### src/rtl/params_pkg.sv
// Shared widths, arbiter state encoding and the write-request record used by
// wb_stage, the long-latency unit and the register-file write arbiter.
package params_pkg;

    localparam int DATA_WIDTH           = 32;
    localparam int REG_ADDR_WIDTH       = 5;
    localparam int DEFAULT_STARVE_LIMIT = 4;

    typedef enum logic [0:0] {
        NORMAL  = 1'b0,
        FORCE_B = 1'b1
    } rf_arb_state_e;

    typedef struct packed {
        logic [REG_ADDR_WIDTH-1:0] rd;
        logic [DATA_WIDTH-1:0]     data;
    } rf_wr_req_t;

endpackage

### src/rtl/rf_wr_arbiter.sv
// Register-file write port arbiter: fixed priority to the writeback path (A),
// with a starvation guard that forces a long-latency (B) grant after a bounded wait.
//
// state   | meaning
// NORMAL  | A has priority; B waits and its stall cycles are counted
// FORCE_B | B has waited STARVE_LIMIT cycles; B is granted, A is held off
module rf_wr_arbiter #(
    parameter int DATA_WIDTH     = params_pkg::DATA_WIDTH,
    parameter int REG_ADDR_WIDTH = params_pkg::REG_ADDR_WIDTH,
    parameter int STARVE_LIMIT   = params_pkg::DEFAULT_STARVE_LIMIT
) (
    input  logic                      clk_i,
    input  logic                      rst_ni,
    input  logic                      a_valid_i,
    output logic                      a_ready_o,
    input  logic [REG_ADDR_WIDTH-1:0] a_rd_i,
    input  logic [DATA_WIDTH-1:0]     a_data_i,
    input  logic                      b_valid_i,
    output logic                      b_ready_o,
    input  logic [REG_ADDR_WIDTH-1:0] b_rd_i,
    input  logic [DATA_WIDTH-1:0]     b_data_i,
    output logic                      rf_we_o,
    output logic [REG_ADDR_WIDTH-1:0] rf_waddr_o,
    output logic [DATA_WIDTH-1:0]     rf_wdata_o,
    output logic                      b_starved_o
`ifndef SYNTHESIS
    ,
    output logic [31:0]               debug_a_writes_o,
    output logic [31:0]               debug_b_writes_o
`endif
);

    import params_pkg::*;

    rf_arb_state_e state, state_d;
    logic [3:0]    starve_cnt, starve_cnt_d;
    logic          a_grant, b_grant;

    always_comb begin
        a_grant      = 1'b0;
        b_grant      = 1'b0;
        state_d      = state;
        starve_cnt_d = starve_cnt;
        if (rst_ni) begin
            case (state)
                NORMAL: begin
                    if (a_valid_i) begin
                        a_grant = 1'b1;
                    end else if (b_valid_i) begin
                        b_grant = 1'b1;
                    end
                    if (!b_valid_i || b_grant) begin
                        starve_cnt_d = 4'd0;
                    end else if (starve_cnt == 4'(STARVE_LIMIT - 1)) begin
                        starve_cnt_d = 4'd0;
                        state_d      = FORCE_B;
                    end else begin
                        starve_cnt_d = starve_cnt + 4'd1;
                    end
                end
                FORCE_B: begin
                    // A withdrawn B is a protocol error; drop back without granting A.
                    b_grant      = b_valid_i;
                    starve_cnt_d = 4'd0;
                    state_d      = NORMAL;
                end
                default: begin
                    starve_cnt_d = 4'd0;
                    state_d      = NORMAL;
                end
            endcase
        end
    end

    assign a_ready_o   = a_grant;
    assign b_ready_o   = b_grant;
    assign b_starved_o = (state == FORCE_B);

    always_ff @(posedge clk_i) begin
        if (!rst_ni) begin
            state      <= NORMAL;
            starve_cnt <= 4'd0;
            rf_we_o    <= 1'b0;
            rf_waddr_o <= '0;
            rf_wdata_o <= '0;
        end else begin
            state      <= state_d;
            starve_cnt <= starve_cnt_d;
            // x0 handshakes complete but never reach the register file.
            rf_we_o    <= (a_grant && (a_rd_i != '0)) || (b_grant && (b_rd_i != '0));
            if (a_grant) begin
                rf_waddr_o <= a_rd_i;
                rf_wdata_o <= a_data_i;
            end else if (b_grant) begin
                rf_waddr_o <= b_rd_i;
                rf_wdata_o <= b_data_i;
            end
        end
    end

`ifndef SYNTHESIS
    always_ff @(posedge clk_i) begin
        if (!rst_ni) begin
            debug_a_writes_o <= 32'd0;
            debug_b_writes_o <= 32'd0;
        end else begin
            if (a_grant) debug_a_writes_o <= debug_a_writes_o + 32'd1;
            if (b_grant) debug_b_writes_o <= debug_b_writes_o + 32'd1;
        end
    end
`endif

endmodule

### config.mk
export PLATFORM = asap7
export DESIGN_NAME = rf_wr_arbiter
export DESIGN_NICKNAME = d
export VERILOG_FILES = /design/src/rtl/params_pkg.sv /design/src/rtl/rf_wr_arbiter.sv
export SDC_FILE = /design/constraint.sdc
export NUM_CORES = 1
export LEC_CHECK = 0
export BUFFER_PORTS_ARGS = -buffer_cell BUFx2_ASAP7_75t_R
export CORE_ASPECT_RATIO = 0.8
export CORE_UTILIZATION = 35
export CORNER = TC
export DETAILED_ROUTE_END_ITERATION = 8
export PLACE_DENSITY = 0.75
export SETUP_SLACK_MARGIN = 50.0
export SKIP_LAST_GASP = 1
export SYNTH_ARGS = -nofsm -noshare
export SYNTH_HDL_FRONTEND = slang
export SYNTH_SLANG_ARGS = --single-unit
### constraint.sdc
# times in ps, capacitances in fF
create_clock -name clk_i -period 680 [get_ports clk_i]
set_clock_uncertainty 20 [all_clocks]
set_input_delay 102 -clock clk_i [delete_from_list [all_inputs] [get_ports clk_i]]
set_output_delay 102 -clock clk_i [all_outputs]
set_load 2 [all_outputs]
==> out/results.tsv, run 1 <==
stage	metric	value	unit
synth	Mapped Cells	272	
timing	RSZ-0062 raised after global routing	no	
critical_path	Worst Path Max Fanout	44	
clock_network	CTS H-tree lvls	2	
die	DIE WIDTH	12.8	um
grt	vias in the first global route	2564	
grt	overall routing resource usage	6.71	%
timing	setup tns final	0	ps
detailed_routing	total wire length	749	um
pwr	Overall Power	0.000174	W
synth	Post-Syn Nets	350	
critical_path	Crit path largest cell delay	83	ps
die	I/O pins	119	
die	die height	10.7	um
clock_network	Longest Clk Path Bufs	2	
critical_path	Worst setup EP type	output port	
layout	final core area utilization	46.6	%
synth	Synth area leader	DFFHQNx1	
synth	largest family of logic cells by synthesized area	simple AND/OR/NAND/NOR gates	
synth	number of synthesized register bits	43	
detailed_routing	DR pass1 iterations	2	
timing	fmax	1980	MHz
critical_path	CP Launch Type	primary input	
critical_path	worst path cell trace	BUFx2 -> INVx1 -> OR3x2 -> INVx4 -> BUFx2	
grt	largest net degree at the start of global routing	47	
synth	ranking of synthesized cells by area	DFFHQNx1, OA211x2, NOR2x1	
critical_path	most used cell, CP	BUFx2	
synth	most common cell in the netlist	DFFHQNx1	
clock_network	Post-CTS Hold Buffers	0	
detailed_routing	vias per std cell	5.96	
grt	first-pass GRT wire length	1.19	mm
synth	top_reg_cell synth	DFFHQNx1	
clock_network	Num CTS Buffers	5	
detailed_routing	DRC viols	0	
die	row count	31	
place	IO buf count	118	
clock_network	CTS tree	done	
pwr	Max VDD drop	1.37	mV
timing	Slew Limit Fails	0	
timing	hold slack final	43.9	ps
critical_path	crit path kind	in -> out	
layout	Layout area overhead	27.9	%
layout	share of cells above drive strength 1	55.7	%
synth	Compound-Gate Fraction of Synth Area	14.3	%
layout	ant diodes	0	
clock_network	CTS resizes	0	
clock_network	clock transition at the registers of the reported paths	26	ps
layout	nets@finish	454	
pwr	Pleak	35.1	nW
synth	XOR/XNOR share of the synthesized area	0.980	%
timing	fin crit share	74.4	%
outcome	run status	finished clean	
synth	area share of fa/ha/maj cells after synthesis	0	%
clock_network	Worst-Skew Late Latency	57	ps
die	CORE AREA	89.9	sq um
timing	Rel. slew slack	53.2	%
synth	Avg Cell Area, Syn	0.120	sq um
synth	synth cell count leaders	DFFHQNx1, INVx1, NOR2x1, OA211x2, OR3x1	
detailed_routing	Routed Antenna Nets	0	
pwr	PwrDens	4150	nW/um^2
min_path	Hold Path Class	reg -> reg	
detailed_routing	Via Count	2617	
die	Initial Utilization	36.4	%
clock_network	# Post-CTS Setup Buffers	0	
synth	asr flop ratio synth	0	%
critical_path	Worst R2R Setup Slack	360	ps
critical_path	Max stage delay cell, worst path	OR3x2	
grt	GRT overflow	0	
timing	final setup vio count	0	
synth	Post-Syn Area	32.7	sq um
die	area of the die	136	sq um
timing	post-layout min period	506	ps
synth	Yosys warnings	1	
critical_path	CP Data Arrival Time	384	ps
detailed_routing	initial DRC count	35	
detailed_routing	routed len/inst	1.71	um
synth	share of the synthesized area in the top cell type	38.3	%
job	maxcap violations	0	
critical_path	CP Data Required Time	558	ps
synth	count of different cell masters after synthesis	19	
place	dpl hpwl	562	um
clock_network	Root Driver	BUFx4	
place	GPL Wtd Cong	0.535	
clock_network	clk sinks	43	
timing	Worst Tran Pin Value	150	ps
synth	sequential area share after synthesis	38.3	%
timing	Fin. Hold Viols	0	
synth	simple-gate portion of the synthesized area	33.5	%
-- cells in the final DEF, fill, tap and decap left out, drive strengths merged --
| cell | n |
|---|---|
| AND3 | 4 |
| DFFHQN | 43 |
| INV | 44 |
| NOR2 | 39 |
| XOR2 | 1 |
| OA211 | 39 |
| OR3 | 39 |
| AND2 | 37 |
| XNOR2 | 1 |
| AND5 | 1 |
| BUF | 126 |
| AO22 | 1 |
| OR5 | 2 |
-- per-layer routing --
metal | vias to the layer above | global-route usage (%) | routed length (um) | part of all wire, %
M4 | 59 | 3.55 | 98 | 13
M7 | - | 0 | 0 | 0
M2 | 1276 | 16.6 | 326 | 44
M3 | 192 | 10.5 | 277 | 37
M1 | 1090 | - | - | -
M5 | 0 | 2.54 | 47 | 6.3
M6 | 0 | 0 | 0 | 0
-- worst max-delay path, delay by kind of cell --
| kind | cells | cell delay [ps] |
|---|---|---|
| AND/OR/NAND/NOR | 1 | 83 |
| buffers and inverters | 4 | 175 |
-- area by class of cell --
cell class | count | area [sq um]
clock buffer | 7 | 0.831
clock inverter | 1 | 0.0729
fill | 449 | 48.1
inverter | 43 | 1.97
multi-input combinational | 164 | 16.0
sequential | 43 | 12.5
tap | 62 | 1.81
timing repair buffer | 119 | 8.69
-- state kept, by name (all words and copies together), names as in the netlist --
| name | flops |
|---|---|
| rf_we_o | 1 |
| rf_wdata_o | 32 |
| b_starved_o | 1 |
| rf_waddr_o | 5 |
| starve_cnt | 4 |
-- worst paths after layout --
kind / from / endpoint / depth (start not counted)
setup / recovery: rst_ni / a_ready_o / 5
setup reg to reg: b_starved_o / rf_wdata_o[31] / 5
hold / removal: starve_cnt[3] / b_starved_o / 1
hold reg to reg: starve_cnt[3] / b_starved_o / 1
-- cell families (layout without fill, tap and decap cells) --
logic type / Yosys count / count (layout)
buffers and inverters: 65 / 170
flip-flops: 43 / 43
XOR/XNOR: 2 / 2
AND/OR/NAND/NOR: 122 / 122
AO/OA/AOI/OAI: 40 / 40
-- power by group --
part | total (W) | leakage, nW | internal, W | switching [W]
clock | 0.0000477 | 1.12 | 0.0000228 | 0.0000249
combinational | 0.0000420 | 24.3 | 0.0000243 | 0.0000177
sequential | 0.0000839 | 9.73 | 0.0000802 | 0.00000375
-- stage by stage --
step / worst slack [ps] / instance area [sq um] / std cells
4_1_cts: 180 / 41.9 / 439
3_5_place_dp: 180 / 41.0 / 431
3_3_place_gp: 182 / 41.0 / 431
6_report: 174 / 41.9 / 439
5_1_grt: 159 / 41.9 / 439
2_1_floorplan: 356 / 32.7 / 272
Note: power is estimated with default switching activity, not from simulation.
==> run 2: changes to the inputs <==
Clock period 680 ps to 470 ps, I/O delays scaled along.
==> run 2 against run 1 <==
Total power increased by 56%; hold slack worse by 22 ps; routed wire length increased by 3.1%; clock power increased by 84%; critical path depth shrank 1; non-clock buffer count rose by 2; flip-flop and latch count is the same; largest cell class unchanged; largest power group unchanged.
==> out/results.tsv, run 2 (synthesis results as in run 1) <==
stage	metric	value	unit
layout	Layout area overhead	29.6	%
pwr	PwrDens	6380	nW/um^2
clock_network	Post-CTS Hold Buffers	0	
place	placed cell areas	41.2	sq um
critical_path	CP Data Required Time	380	ps
die	I/O pins	119	
outcome	run status	finished clean	
layout	ant diodes	0	
clock_network	Longest Clk Path Bufs	2	
layout	Post-Layout Inst Area	42.4	sq um
timing	fmax	2950	MHz
grt	largest net degree at the start of global routing	55	
pwr	sequential share of power	44.8	%
detailed_routing	DR pass1 iterations	4	
layout	Reg with most FFs	rf_wdata_o	
detailed_routing	routed len/inst	1.75	um
grt	first-pass GRT wire length	1.25	mm
layout	most frequent cells in the layout	BUFx2, DFFHQNx1, INVx1, OA211x2, NOR2x1	
die	area of the die	136	sq um
timing	final setup vio count	0	
job	maxcap violations	0	
die	row count	31	
clock_network	CTS H-tree lvls	2	
timing	Fin. Hold Viols	0	
critical_path	Worst setup EP type	output port	
layout	commonest non-fill, non-tap cell in the layout	BUFx2	
layout	share of cells above drive strength 1	55.9	%
detailed_routing	Routed Antenna Nets	0	
pwr	Max VDD drop	2.46	mV
pwr	Clk pwr share	32.5	%
critical_path	CP Data Arrival Time	248	ps
pwr	Internal Power	0.000203	W
critical_path	crit path kind	reg -> out	
clock_network	# Post-CTS Setup Buffers	0	
clock_network	CTS resizes	0	
grt	overall routing resource usage	6.97	%
critical_path	CP Launch Type	register	
timing	setup tns final	0	ps
layout	nets@finish	456	
clock_network	CTS tree	done	
timing	Slew Limit Fails	0	
clock_network	Worst-Skew Late Latency	56	ps
place	GPL Wtd Cong	0.544	
die	CORE AREA	89.9	sq um
die	Initial Utilization	36.4	%
clock_network	Root Driver	BUFx4	
timing	post-layout min period	339	ps
pwr	Combinational Power Share	22.7	%
clock_network	clk sinks	43	
grt	vias in the first global route	2708	
detailed_routing	DRC viols	0	
timing	hold slack final	21.8	ps
place	dpl hpwl	557	um
clock_network	Num CTS Buffers	5	
pwr	Pleak	36.0	nW
timing	Rel. slew slack	61.3	%
layout	Layout fillers	460	
clock_network	clock transition at the registers of the reported paths	27	ps
critical_path	Worst Path Max Fanout	44	
layout	Largest register FFs	32	
pwr	switching pwr	0.0000678	W
place	IO buf count	118	
pwr	Switching Share	25.1	%
layout	Top Registers	rf_wdata_o (32), rf_waddr_o (5), starve_cnt (4)	
die	die height	10.7	um
die	DIE WIDTH	12.8	um
detailed_routing	Via Count	2726	
min_path	Hold Path Class	in -> reg	
detailed_routing	total wire length	772	um
timing	RSZ-0062 raised after global routing	no	
detailed_routing	vias per std cell	6.18	
timing	fin crit share	72.1	%
timing	Worst Tran Pin Value	124	ps
detailed_routing	initial DRC count	37	
grt	GRT overflow	0	
run 2: path summary, 6_finish.rpt:
kind                       from             end  slack [ps]  cells past startpoint
hold / removal     a_data_i[10]  rf_wdata_o[10]          22                      2
setup / recovery    b_starved_o       a_ready_o         131                      4
hold reg to reg   starve_cnt[3]     b_starved_o          42                      1
setup reg to reg    b_starved_o  rf_wdata_o[10]         222                      5
run 2: final cells by class:
cell class	count	area [sq um]	area share [%]
clock buffer	8	1.22	2.89
inverter	43	1.97	4.64
multi-input combinational	164	16.0	37.6
sequential	43	12.5	29.6
tap	62	1.81	4.26
timing repair buffer	121	8.92	21.0
run 2: critical path: stages, from the launching register on:
cell and delay [ps]:
DFFHQNx1 63, INVx4 10, OR3x2 38, INVx4 37
BUFx2 38
run 2: power by group through the flow:
stage / logic [W] / clock network [W] / registers [W]
after floorplan: 0.0000429 / 0 / 0.000125
after global placement: 0.0000614 / 0 / 0.000126
after detailed placement: 0.0000617 / 0 / 0.000126
after CTS: 0.0000620 / 0.0000890 / 0.000121
after global routing: 0.0000649 / 0.0000921 / 0.000122
final: 0.0000616 / 0.0000878 / 0.000121
run 2: stage by stage:
| step | total power (W) | utilization, % | instances | setup slack [ps] |
|---|---|---|---|---|
| floorplan | 0.000168 | - | 272 | 209 |
| global placement | 0.000187 | 45.8 | 433 | 150 |
| detailed placement | 0.000187 | 45.8 | 433 | 148 |
| CTS | 0.000272 | 47.2 | 441 | 128 |
| global route | 0.000279 | 47.2 | 441 | 121 |
| finish | 0.000271 | 47.2 | 441 | 131 |
run 2: routing by layer:
metal	global-route usage [%]	wire length [um]	vias up
M3	11.6	302	203
M1	-	-	1094
M2	16.4	316	1373
M7	0	0	-
M6	0	0	0
M4	4.04	107	56
M5	2.26	46	0
==> run 3: changes to the inputs <==
Settings changed: PLACE_DENSITY 0.75 to 0.77.
Clock period 470 ps to 280 ps, I/O delays scaled along.
==> run 3 against run 2 <==
Global-route usage grew 0.69 points; first-iteration DRC count grew 59%; die area is the same; clock-buffer cell count shrank 2; flip-flop and latch count is the same; clock power grew 8.4%; critical endpoint unchanged; largest cell class unchanged; largest power group unchanged.
==> out/results.tsv, run 3 (synthesis results as in run 1) <==
stage	metric	value	unit
outcome	run status	finished clean	
grt	GRT overflow	0	
critical_path	crit path kind	reg -> out	
critical_path	CP Launch Type	register	
die	row count	31	
critical_path	Crit path largest cell delay	63	ps
layout	Top Registers	rf_wdata_o (32), rf_waddr_o (5), starve_cnt (4)	
min_path	hold endpoint	rf_wdata_o[26]	
min_path	Hold Path Class	in -> reg	
critical_path	Critical R2R Launch	b_starved_o	
clock_network	CTS H-tree lvls	2	
pwr	Pleak	45.1	nW
clock_network	Num CTS Buffers	5	
layout	Layout fillers	429	
timing	setup tns final	0	ps
detailed_routing	DRC viols	0	
die	die height	10.7	um
critical_path	Worst R2R Setup Slack	25	ps
die	CORE AREA	89.9	sq um
detailed_routing	total wire length	879	um
timing	Rel. slew slack	70.0	%
critical_path	Worst Path Max Fanout	3	
layout	Reg with most FFs	rf_wdata_o	
layout	ant diodes	0	
timing	post-layout min period	264	ps
place	dpl hpwl	577	um
clock_network	Root Driver	BUFx4	
critical_path	Max stage delay cell, worst path	DFFHQNx1	
detailed_routing	vias per std cell	6.00	
timing	Slew Limit Fails	0	
layout	share of cells above drive strength 1	61.8	%
detailed_routing	DR pass1 iterations	3	
place	IO buf count	118	
clock_network	CTS tree	done	
clock_network	clock transition at the registers of the reported paths	25	ps
timing	fin crit share	94.2	%
layout	nets@finish	515	
clock_network	Longest Clk Path Bufs	2	
critical_path	CP Data Arrival Time	202	ps
critical_path	worst flop-to-flop path endpoint	starve_cnt[2]	
layout	Largest register FFs	32	
layout	final instance count without filler cells	499	
detailed_routing	initial DRC count	59	
min_path	worst hold start	a_data_i[26]	
detailed_routing	Routed Antenna Nets	0	
grt	largest net degree at the start of global routing	39	
critical_path	worst path cell trace	INVx4 -> OR3x2 -> INVx8 -> BUFx6f	
pwr	Max VDD drop	3.63	mV
critical_path	Worst setup EP type	output port	
layout	Layout area overhead	48.6	%
clock_network	Worst-Skew Late Latency	55	ps
critical_path	reg2reg path depth	7	
timing	fmax	3790	MHz
layout	commonest non-fill, non-tap cell in the layout	BUFx2	
die	DIE WIDTH	12.8	um
place	Post-Place Cells	436	
timing	Fin. Hold Viols	0	
die	I/O pins	119	
job	maxcap violations	0	
detailed_routing	routed len/inst	1.76	um
detailed_routing	Via Count	2996	
timing	RSZ-0062 raised after global routing	yes	
grt	vias in the first global route	2913	
critical_path	CP Data Required Time	218	ps
min_path	hold-critical path depth	3	
grt	overall routing resource usage	7.66	%
timing	Worst Tran Pin Value	95.8	ps
pwr	PwrDens	8820	nW/um^2
place	GPL Wtd Cong	0.538	
die	area of the die	136	sq um
layout	most frequent cells in the layout	BUFx2, DFFHQNx1, INVx1, OA211x2, NOR2x1	
clock_network	clk sinks	43	
timing	final setup vio count	0	
grt	first-pass GRT wire length	1.36	mm
die	Initial Utilization	36.4	%
-- run 3: area by class of cell --
cell class / count / area, sq um / area share, %
multi-input combinational: 164 / 16.0 / 32.8
timing repair buffer: 174 / 14.8 / 30.5
sequential: 43 / 12.5 / 25.8
inverter: 43 / 2.03 / 4.17
tap: 62 / 1.81 / 3.72
timing repair inverter: 6 / 0.816 / 1.68
clock buffer: 6 / 0.583 / 1.20
clock inverter: 1 / 0.0729 / 0.150
-- run 3: per-layer routing --
layer / global-route usage, % / vias to the layer above / part of all wire, % / routed length [um]
M1: - / 1211 / - / -
M2: 17.8 / 1481 / 39 / 339
M3: 13.4 / 246 / 42 / 365
M4: 3.81 / 58 / 14 / 124
M5: 2.54 / 0 / 5.7 / 50
M6: 0 / 0 / 0 / 0
M7: 0 / - / 0 / 0
-- run 3: metrics by stage --
stage	cell area, sq um	hold slack [ps]	power [W]	setup slack (ps)	util [%]
final	48.6	11.7	0.000429	16.4	54.1
after global routing	48.6	10.5	0.000441	11.0	54.1
after detailed placement	41.6	43.4	0.000316	31.6	46.2
after global placement	41.6	43.0	0.000315	31.7	46.2
after CTS	47.2	11.5	0.000424	14.0	52.5
after floorplan	32.7	41.4	0.000282	52.3	-
-- run 3: what timing repair did --
| action | in CTS | in global routing |
|---|---|---|
| cloned | 8 | 5 |
| pin swaps | 2 | 4 |
| hold endpoints to repair | 37 | 0 |
| hold buffers | 37 | 0 |
| endpoints found under the setup margin | 40 | 45 |
| resized for setup | 37 | 23 |
| setup buffers | 4 | 2 |
-- run 3: worst max path at each step --
stage / from / end / slack [ps] / depth (start not counted)
final: b_starved_o / a_ready_o / 16 / 4
after global routing: b_starved_o / a_ready_o / 11 / 4
after CTS: b_starved_o / a_ready_o / 14 / 4
after detailed placement: a_valid_i / a_ready_o / 32 / 5
after global placement: a_valid_i / a_ready_o / 32 / 5
after floorplan: b_starved_o / rf_wdata_o[1] / 52 / 6
-- run 3: power breakdown --
group	internal, W	leakage (nW)	switching [W]
logic	0.0000780	34.6	0.0000518
registers	0.000195	9.73	0.00000914
clock network	0.0000375	0.742	0.0000577
total	0.000310	45.1	0.000119
-- run 3: critical path: cells and delay by family (launching register included) --
kind | cells | cell delay [ps]
AND/OR/NAND/NOR | 1 | 45
buffers and inverters | 3 | 37
flip-flops | 1 | 63
